[src/rtl/ccff_bitstream_loader_if.sv]
// Word handshake between the programming interface and the CCFF bitstream loader.
interface ccff_bitstream_loader_if #(
    parameter int WORD_W = 8
);
    logic [WORD_W-1:0] in_data;
    logic              in_valid;
    logic              in_ready;

    modport master (output in_data, output in_valid, input in_ready);
    modport slave  (input in_data, input in_valid, output in_ready);
endinterface

[src/rtl/ccff_bitstream_loader.sv]
// CCFF bitstream loader: takes words over a valid/ready handshake and shifts
// exactly CHAIN_LEN bits, LSB first, into the configuration-chain head. Every
// output is a register; ccff_shift_en gates prog_clk to the chain.
module ccff_bitstream_loader #(
    parameter int CHAIN_LEN = 1024,
    parameter int WORD_W    = 8
) (
    input  logic                           prog_clk,
    input  logic                           prog_reset,
    input  logic                           start,
    input  logic                           abort,
    ccff_bitstream_loader_if.slave         bus,
    output logic                           ccff_head,
    output logic                           ccff_shift_en,
    output logic                           busy,
    output logic                           done,
    output logic [$clog2(CHAIN_LEN+1)-1:0] bits_left
);
    localparam int BL_W = $clog2(CHAIN_LEN + 1);

    typedef enum logic [1:0] {
        S_IDLE,
        S_LOAD,
        S_SHIFT,
        S_DONE
    } state_t;

    state_t            state_q, state_d;
    logic [WORD_W-1:0] sreg_q, sreg_d;
    logic [BL_W-1:0]   cnt_q, cnt_d;
    logic [BL_W-1:0]   bits_left_q, bits_left_d;
    logic              in_ready_q, in_ready_d;
    logic              head_q, head_d;
    logic              shift_en_q, shift_en_d;
    logic              busy_q, busy_d;
    logic              done_q, done_d;
    logic [BL_W-1:0]   k;

    // Bits to take from the word just accepted: a full word, or the remainder
    // when fewer than WORD_W bits are left (upper bits of that word are dropped).
    always_comb begin
        k = bits_left_q;
        if (32'(bits_left_q) >= WORD_W) begin
            k = BL_W'(WORD_W);
        end
    end

    // Next-state and registered-output logic. The first bit of a word is
    // presented on the same edge that accepts it, so cnt_q counts the shifts
    // still to come after the one currently on ccff_head.
    always_comb begin
        state_d     = state_q;
        sreg_d      = sreg_q;
        cnt_d       = cnt_q;
        bits_left_d = bits_left_q;
        in_ready_d  = in_ready_q;
        head_d      = head_q;
        shift_en_d  = 1'b0;
        busy_d      = busy_q;
        done_d      = done_q;

        if (abort) begin
            state_d     = S_IDLE;
            in_ready_d  = 1'b0;
            busy_d      = 1'b0;
            done_d      = 1'b0;
            bits_left_d = '0;
        end else begin
            case (state_q)
                S_IDLE, S_DONE: begin
                    if (start) begin
                        state_d     = S_LOAD;
                        bits_left_d = BL_W'(CHAIN_LEN);
                        done_d      = 1'b0;
                        busy_d      = 1'b1;
                        in_ready_d  = 1'b1;
                    end
                end
                S_LOAD: begin
                    if (bus.in_valid && in_ready_q) begin
                        state_d     = S_SHIFT;
                        in_ready_d  = 1'b0;
                        head_d      = bus.in_data[0];
                        sreg_d      = bus.in_data >> 1;
                        shift_en_d  = 1'b1;
                        bits_left_d = bits_left_q - BL_W'(1);
                        cnt_d       = k - BL_W'(1);
                    end
                end
                S_SHIFT: begin
                    if (cnt_q != '0) begin
                        head_d      = sreg_q[0];
                        sreg_d      = sreg_q >> 1;
                        shift_en_d  = 1'b1;
                        bits_left_d = bits_left_q - BL_W'(1);
                        cnt_d       = cnt_q - BL_W'(1);
                    end else if (bits_left_q == '0) begin
                        state_d = S_DONE;
                        busy_d  = 1'b0;
                        done_d  = 1'b1;
                    end else begin
                        state_d    = S_LOAD;
                        in_ready_d = 1'b1;
                    end
                end
                default: state_d = S_IDLE;
            endcase
        end
    end

    // State and output registers with synchronous reset.
    always_ff @(posedge prog_clk) begin
        if (prog_reset) begin
            state_q     <= S_IDLE;
            sreg_q      <= '0;
            cnt_q       <= '0;
            bits_left_q <= '0;
            in_ready_q  <= 1'b0;
            head_q      <= 1'b0;
            shift_en_q  <= 1'b0;
            busy_q      <= 1'b0;
            done_q      <= 1'b0;
        end else begin
            state_q     <= state_d;
            sreg_q      <= sreg_d;
            cnt_q       <= cnt_d;
            bits_left_q <= bits_left_d;
            in_ready_q  <= in_ready_d;
            head_q      <= head_d;
            shift_en_q  <= shift_en_d;
            busy_q      <= busy_d;
            done_q      <= done_d;
        end
    end

    assign bus.in_ready   = in_ready_q;
    assign ccff_head      = head_q;
    assign ccff_shift_en  = shift_en_q;
    assign busy           = busy_q;
    assign done           = done_q;
    assign bits_left      = bits_left_q;
endmodule

[src/flat_wrapper.sv]
// flat-port wrapper written by rule: the top's interface ports become plain ports
module ccff_bitstream_loader_flat 
#(
    parameter int CHAIN_LEN = 1024,
    parameter int WORD_W    = 8
)
  (prog_clk, prog_reset, start, abort, ccff_head, ccff_shift_en, busy, done, bits_left, bus_in_data, bus_in_valid, bus_in_ready);
  ccff_bitstream_loader_if #(.WORD_W(WORD_W)) bus_i ();
  input  logic prog_clk;
  input  logic prog_reset;
  input  logic start;
  input  logic abort;
  output logic ccff_head;
  output logic ccff_shift_en;
  output logic busy;
  output logic done;
  output logic [$clog2(CHAIN_LEN+1)-1:0] bits_left;
  input wire logic [$bits(bus_i.in_data)-1:0] bus_in_data;
  input wire logic [$bits(bus_i.in_valid)-1:0] bus_in_valid;
  output wire logic [$bits(bus_i.in_ready)-1:0] bus_in_ready;
  assign bus_i.in_data = bus_in_data;
  assign bus_i.in_valid = bus_in_valid;
  assign bus_in_ready = bus_i.in_ready;
  ccff_bitstream_loader #(.CHAIN_LEN(CHAIN_LEN), .WORD_W(WORD_W)) u_core (.prog_clk(prog_clk), .prog_reset(prog_reset), .start(start), .abort(abort), .bus(bus_i), .ccff_head(ccff_head), .ccff_shift_en(ccff_shift_en), .busy(busy), .done(done), .bits_left(bits_left));
endmodule
[config.mk]
export PLATFORM = ihp-sg13g2
export DESIGN_NAME = ccff_bitstream_loader_flat
export DESIGN_NICKNAME = d
export VERILOG_FILES = /design/src/rtl/ccff_bitstream_loader_if.sv /design/src/rtl/ccff_bitstream_loader.sv /design/src/flat_wrapper.sv
export SDC_FILE = /design/constraint.sdc
export NUM_CORES = 1
export LEC_CHECK = 0
export BUFFER_PORTS_ARGS = -buffer_cell sg13g2_buf_2
export CAP_MARGIN = 20
export CORE_MARGIN = 25
export CORE_UTILIZATION = 40
export DETAILED_ROUTE_END_ITERATION = 6
export PLACE_DENSITY = 0.68
export SETUP_SLACK_MARGIN = 0.02
export SKIP_CTS_REPAIR_TIMING = 1
export SLEW_MARGIN = 30
export SYNTH_ARGS = -nofsm -noshare
export SYNTH_HDL_FRONTEND = slang
export SYNTH_SLANG_ARGS = --single-unit
[constraint.sdc]
create_clock -name prog_clk -period 2.26 [get_ports prog_clk]
set_input_delay 0.339 -clock prog_clk [delete_from_list [all_inputs] [get_ports prog_clk]]
set_output_delay 0.339 -clock prog_clk [all_outputs]
set_load 0.02 [all_outputs]
Word-level counts from Yosys, hierarchy flattened
Cells that the tools add are included.
Widths: inputs -> output; s select.
Word-level totals
  output and inout bits: 16
  bits of input ports: 13
  register bits after elaboration: 37
  word-level logic and storage cells: 70
Cells by class
  add/sub/neg operators: 3
  equality and inequality tests: 9
  bitwise operators: 1
  reductions and logical operators: 13
  magnitude comparators: 1
  mux-type cells: 34
Operators with widths (number)
  $mux 11: 6
  $pmux 11 s3: 1
  $sub 11x1->11 const B: 3
  $pmux 11 s2: 1
  $mux 8: 2
  $pmux 8 s2: 1
  $mux 1: 13
  $reduce_and 4->1: 3
  $ge 11x4->1 const B: 1
  $logic_not 11->1: 1
  $reduce_bool 11->1: 1
  $mux 2: 4
  $pmux 1 s2: 4
  $ne 2x1->1 const B: 3
  $ne 2x2->1 const B: 3
  $pmux 2 s3: 1
  $reduce_and 3->1: 2
  $eq 2x2->1 const B: 2
  $reduce_bool 2->1: 2
  $reduce_or 2->1: 2
  $pmux 1 s3: 1
  $eq 2x1->1 const B: 1
  $logic_not 2->1: 1
  $logic_and 1x1->1: 1
  $not 1->1: 1

Depth between registers and ports, before layout
Gate-level depths: netlist of the first run.
  word-level depth: 5
  mapped depth: 8
  mapped depth without buffers: 5

Least setup slack after synthesis of the first run
OpenSTA, ideal clock, no wires.
  path type: input to register
  start point: in prog_reset
  end point: reg u_core.bits_left_q[8] (netlist: u_core.bits_left[8])
  buffers on the path: 2
  path slack: 1.026 ns
  data required time: 2.132 ns
  data arrival time: 1.106 ns
  setup time: 0.128 ns
  stages on the path: 7
  path through: or2_1 buf_1 a21oi_1 and3_1 buf_4 nand2_1 a22oi_1
On the way
  cells in the longest elaborated chain, start to end: 1
Ends and longest elaborated chain
  start, declared: line flat_wrapper.sv:10  | input logic prog_reset;
  $reduce_or 2->1 (no source line)
  end signal, assigned: line ccff_bitstream_loader.sv:127  | bits_left_q <= bits_left_d;
  end, declared: line ccff_bitstream_loader.sv:31  | logic [BL_W-1:0] bits_left_q, bits_left_d;
Every way passes these cells.
A chain may end at the register's enable or synchronous reset.

Final worst setup path of the first run
  start point: reg u_core.state_q[1]
  end point: reg u_core.sreg_q[6]
On the way
  cells in the longest elaborated chain, start to end: 3
  elaborated cells between the ends (all ways): 7
Ends and longest elaborated chain
  start, declared: line ccff_bitstream_loader.sv:28  | state_t state_q, state_d;
  start signal, assigned: line ccff_bitstream_loader.sv:124  | state_q <= state_d;
  $eq 2x2->1 or $eq 2x1->1 (tied branches): line ccff_bitstream_loader.sv:69  | case (state_q)
  $ne 2x1->1 (no source line) or $reduce_bool 2->1 (tied branches)
  $reduce_and 4->1 (no source line)
  end signal, assigned: line ccff_bitstream_loader.sv:125  | sreg_q <= sreg_d;
  end, declared: line ccff_bitstream_loader.sv:29  | logic [WORD_W-1:0] sreg_q, sreg_d;
Parallel ways exist; a longest one is shown, timed or not.

==> metrics.md, run 1 <==
| Metric | Value |
|---|---|
| Outcome | finished clean |
| Final Core Density | about 48% |
| Design area | 0.00476 mm2 |
| Setup_tns | 0 ns |
| Max-fanout violation count | 0 |
| Total power | 1630 uW |
| Fin nets | ~370 |
| Post-synthesis sequential area ratio | a little over two fifths |
| CTS Buf Count | 9 |
| VDD IR-drop max | 2.13 mV |
| Hold Crit Class | input port to flip-flop |
| Gr usage total | 4.55% |
| WL/cell | between 20 and 25 um |
| Longest Clk Path Bufs | 2 |
| Die footprint | roughly 0.023 mm2 |
| Vias in the first global route | between 1.5k and 2k |
| Yosys warnings | 1 |
| Final wirelength | between 7000 and 8000 um |
| Critical path required time | between 2 and 2.5 ns |
| H-tree depth | 3 |
| # Max-Cap Violations | 0 |
| Starting density of the core | around two fifths |
| Post-DP Area | ~0.0046 mm2 |
| Area delta synth->final | 13.6% |
| PD cells | 342 mW/mm2 |
| First-pass GRT wire length | ~12000 um |
| Mapped Area | 0.00419 mm2 |
| Unique masters post-synth | 35 |
| Root Buffer | buf_4 |
| WHS | 0.287 ns |
| Leakage power | between 0.3 and 0.4 uW |
| Max Fclk | between 600 and 700 MHz |
| Final count of pins violating max slew | 0 |
| Worst-margin pin slew | 0.353 ns |
| Worst-path clk slew | about 0.040 ns |
| Initial antenna violation count | 0 |
| Fraction of layout cells with a size suffix above 1 | around an eighth |
| HPWL after DPL | around 6000 um |
| CP endpoint kind | flip-flop |
| Fin crit period | 1.59 ns |
| Clock latency at the later pin of the worst-skew pair | approximately 0.23 ns |
| # DRC | 0 |
| Total grt overflow | 0 |
| Vias | between 2k and 2.5k |
| Worst Path Max Fanout | 8 |
| CP startpoint kind | flip-flop |
| IO Count | 29 |
| Input/output buffers | 28 |
| Post-Syn Instances | ~280 |
| DR pass1 iterations | 4 |
| Chip width | between 150 and 200 um |
| Seq cells post-synth | 36 |
| Tapcells | 0 |
| Die height | approximately 150 um |
| CTS tree | built |
| Final Hold Fails | 0 |
| ANT nets after route | 0 |
| Dominant synthesized flop cell | dfrbpq_1 |
| Sink Count | 36 |
| Vias/cell | 5.73 |
| RSZ-0062 raised after global routing | no |
| Slew HR | 85.9% |
| Ant. Diodes | 0 |
| Final period util | roughly 70% |
| # setup viols final | 0 |
| Iter 0 DRT Violations | 113 |
| Largest net degree at the start of global routing | 9 |
| Crit Path Class | flip-flop to flip-flop |
| GPL Wtd Cong | roughly 0.45 |
| Critical path arrival | 1.70 ns |
| Core Region | 0.0100 mm2 |
| Mapped Avg Cell Area | between 10 and 15 um2 |
| Row count | 26 |
| Worst Skew | ~0.0054 ns |
-- path summary, 6_finish.rpt --
kind	slack, ns	end	start	cells after the start
setup / recovery	0.67	u_core.sreg_q[6]	u_core.state_q[1]	7
hold reg to reg	0.30	u_core.busy	u_core.busy	2
setup reg to reg	0.67	u_core.sreg_q[6]	u_core.state_q[1]	7
hold / removal	0.29	u_core.sreg_q[6]	bus_in_data[7]	3
-- stage by stage --
step,cells,worst slack [ns]
floorplan,319,1.03
global placement,348,0.637
detailed placement,348,0.573
CTS,361,0.671
global route,361,0.499
finish,361,0.670
-- per-layer routing --
layer	GRT usage, %	up-vias	wire, um
Metal5	0	-	0
Metal4	0	0	241
Metal3	7.03	54	3210
Metal2	11.7	874	4180
Metal1	-	1139	-
-- state kept, by name, indices dropped and copies added (netlist names) --
name                  flops
u_core.ccff_head          1
u_core.done               1
u_core.busy               1
u_core.bits_left         11
u_core.sreg_q             7
u_core.ccff_shift_en      1
u_core.cnt_q             11
u_core.bus.in_ready       1
u_core.state_q            2
-- Yosys cell counts, types with 2 or more instances --
| library cell | count | area (um2) |
|---|---|---|
| or3_1 | 4 | 50.8 |
| a21o_1 | 8 | 102 |
| a221oi_1 | 5 | 72.6 |
| nor4_1 | 3 | 32.7 |
| or2_1 | 8 | 72.6 |
| and2_1 | 6 | 54.4 |
| a21oi_1 | 34 | 308 |
| mux2_1 | 8 | 145 |
| a22oi_1 | 10 | 108 |
| buf_8 | 4 | 94.3 |
| nand3_1 | 7 | 63.5 |
| buf_4 | 4 | 58.1 |
| nand4_1 | 3 | 32.7 |
| buf_1 | 5 | 36.3 |
| nor3_2 | 2 | 32.7 |
| o21ai_1 | 30 | 272 |
| and4_1 | 3 | 43.5 |
| dfrbpq_1 | 36 | 1760 |
| nand2_1 | 26 | 189 |
| buf_2 | 2 | 18.1 |
| inv_1 | 21 | 114 |
| or4_1 | 3 | 43.5 |
| nor2_1 | 17 | 123 |
| nor2b_1 | 2 | 18.1 |
| nor3_1 | 7 | 63.5 |
| nand2b_1 | 17 | 154 |
-- placed cells by master, fill, tap and decap left out, drive strengths merged --
cell and n:
buf 53, nor2 17, nand3b 1, mux2 8, and2 6, or2 8
a22oi 10, nand3 7, inv 25, dfrbpq 36, xnor2 1, nor4 4
a21oi 34, nand4 3, a21o 9, nor3 9, or3 4, nand2b 18
and4 3, nand2 27, and3 1, o21ai 30, tiehi 36, a221oi 5
nor2b 3, or4 3
-- report_power, final --
part	total, uW	switching (uW)	internal [uW]
clock	302	151	151
sequential	948	32.3	916
combinational	377	236	141
total	1630	419	1210
-- critical path: stages (launching register included) --
cell	delay, ns
dfrbpq_1	0.25
nor2b_2	0.12
nand2_1	0.16
a221oi_1	0.37
buf_2	0.22
buf_1	0.16
nand3_1	0.10
a21oi_1	0.08
-- kinds of logic after synthesis --
family | share of synthesized area (%)
simple gates | 25.3
compound gates | 21.0
flops | 42.1
buf+inv | 7.67
mux | 3.47
xor+xnor | 0.347
other cells | 0.173
-- area by class of cell --
type	instances	area, um2
Fill cell	597	5240
Sequential cell	36	1760
Timing Repair Buffer	44	372
Multi-Input combinational cell	211	2100
Tie cell	36	261
Inverter	21	114
Clock inverter	4	21.8
Clock buffer	9	131
No activity file was read; power rests on OpenSTA's default activity.
==> run 2, diff against run 1 <==
Settings changed: PLACE_DENSITY 0.68 to 0.7.
Clock period 2.26 ns to 1.25 ns, I/O delays scaled along.
==> metrics.md, run 2 (synthesis gave the netlist of run 1 again) <==
| Metric | Value |
|---|---|
| Min-Delay Endpoint | u_core.cnt_q[9] |
| Starting density of the core | 41.9% |
| Total power | about 3100 uW |
| Iter 0 DRT Violations | 150 |
| Gr usage total | 4.98% |
| CP endpoint kind | flip-flop |
| Area delta synth->final | 29.2% |
| Area occupied by multi-input gates | 0.00220 mm2 |
| Worst Skew | about 0.0068 ns |
| Die footprint | 0.0232 mm2 |
| Fraction of layout cells with a size suffix above 1 | between 20% and 30% |
| Core Region | between 0.01 and 0.015 mm2 |
| R2R cell count | 7 |
| HPWL after DPL | 6660 um |
| Hold Crit Class | input port to flip-flop |
| IO Count | 29 |
| Most frequent cells in the layout | buf_1 (50), tiehi (36), buf_2 (34) |
| First-pass GRT wire length | approximately 13000 um |
| Worst-path clk slew | approximately 0.040 ns |
| CP startpoint kind | flip-flop |
| GPL Wtd Cong | ~0.46 |
| Worst R2R Start | u_core.cnt_q[6] |
| Fill count | around 590 |
| Final count of pins violating max slew | 0 |
| Commonest non-fill, non-tap cell in the layout | buf_1 |
| RSZ-0062 raised after global routing | yes |
| Largest net degree at the start of global routing | 9 |
| Outcome | finished, violations left |
| Worst Hold Depth | 2 |
| Worst-margin pin slew | ~0.23 ns |
| Sink Count | 36 |
| Crit path from | u_core.cnt_q[6] |
| Vias in the first global route | 2265 |
| Final period util | 100% |
| Die height | approximately 150 um |
| Crit-path cells | or4_1 -> buf_8 -> nor4_2 -> a221oi_1 -> nand2b_2 -> buf_4 -> a22oi_1 |
| Critical path required time | 1.34 ns |
| Vias | roughly 2.3k |
| ANT nets after route | 0 |
| H-tree depth | 3 |
| Setup ws final | -0.00550 ns |
| Vias/cell | around 5.6 |
| Final wirelength | between 8000 and 9000 um |
| CTS Buf Count | 9 |
| Setup_tns | -0.00550 ns |
| Input/output buffers | 28 |
| Critical path arrival | 1.35 ns |
| Max Fclk | between 700 and 800 MHz |
| Fin nets | between 400 and 500 |
| RR Endpoint | u_core.bits_left[3] |
| Initial antenna violation count | 0 |
| Chip width | about 150 um |
| Leakage power | 0.311 uW |
| Clock latency at the later pin of the worst-skew pair | ~0.23 ns |
| Slowest-stage cell, CP | or4_1 |
| Longest Clk Path Bufs | 2 |
| # DRC | 0 |
| Register area | between 0.0015 and 0.002 mm2 |
| Final Hold Fails | 0 |
| CP bufs+invs | 2 |
| Worst Path Max Fanout | 5 |
| R2r setup slk | -0.005 ns |
| Crit Path Class | flip-flop to flip-flop |
| Ant. Diodes | 0 |
| Root Buffer | buf_4 |
| Crit path max-delay family | simple AND/OR/NAND/NOR gates |
| PD cells | 579 mW/mm2 |
| VDD IR-drop max | 3.66 mV |
| Row count | 26 |
| WL/cell | 20.7 um |
| Tapcells | 0 |
| Violated checks | negative setup slack |
| # setup viols final | 1 |
| DR pass1 iterations | 4 |
| CTS tree | built |
| CP max stage delay | around 0.26 ns |
| Slew HR | about 91% |
| Fin crit period | 1.26 ns |
| Total grt overflow | 0 |
| # Max-Cap Violations | 0 |
| Worst hold start | prog_reset |
| Max-fanout violation count | 0 |
run 2: changes by cell type in the layout (fill, tap and decap cells not counted), sizes merged:
cell | before | now
buf | 53 | 104
run 2: through the flow:
stage | hold slack (ns) | util [%] | setup WS [ns] | instances | instance area [um2]
after global placement | 0.282 | 49.4 | 0.0259 | 387 | 4940
after floorplan | 0.277 | - | 0.0788 | 319 | 4440
after CTS | 0.134 | 50.9 | -0.0204 | 400 | 5090
final | 0.137 | 54.1 | -0.00550 | 412 | 5410
after detailed placement | 0.284 | 49.4 | -0.00252 | 387 | 4940
after global routing | 0.130 | 54.1 | -0.0930 | 412 | 5410
run 2: final cells by class:
cell class,count,area share (%)
multi-input combinational,211,40.6
sequential,36,32.7
timing repair buffer,95,16.9
tie,36,4.83
clock buffer,9,2.41
inverter,21,2.11
clock inverter,4,0.402
run 2: report_power, final:
group | switching (uW) | internal (uW)
Sequential | 51.2 | 1660
Clock | 284 | 273
Combinational | 498 | 369
Total | 833 | 2300
run 2: worst max-delay path by stage:
stage	endpoint	slack, ns	depth (start not counted)
floorplan	u_core.bits_left[10]	0.08	6
global placement	u_core.bits_left[4]	0.03	7
detailed placement	u_core.cnt_q[10]	-0.003	8
CTS	u_core.bits_left[4]	-0.02	7
global route	u_core.bits_left[3]	-0.09	7
finish	u_core.bits_left[3]	-0.005	7
run 2: routing by layer:
layer	global-route usage, %	routed length (um)	up-vias
Metal2	13.5	4790	1012
Metal4	0	263	2
Metal5	0	6	-
Metal1	-	-	1240
Metal3	7.15	3490	54
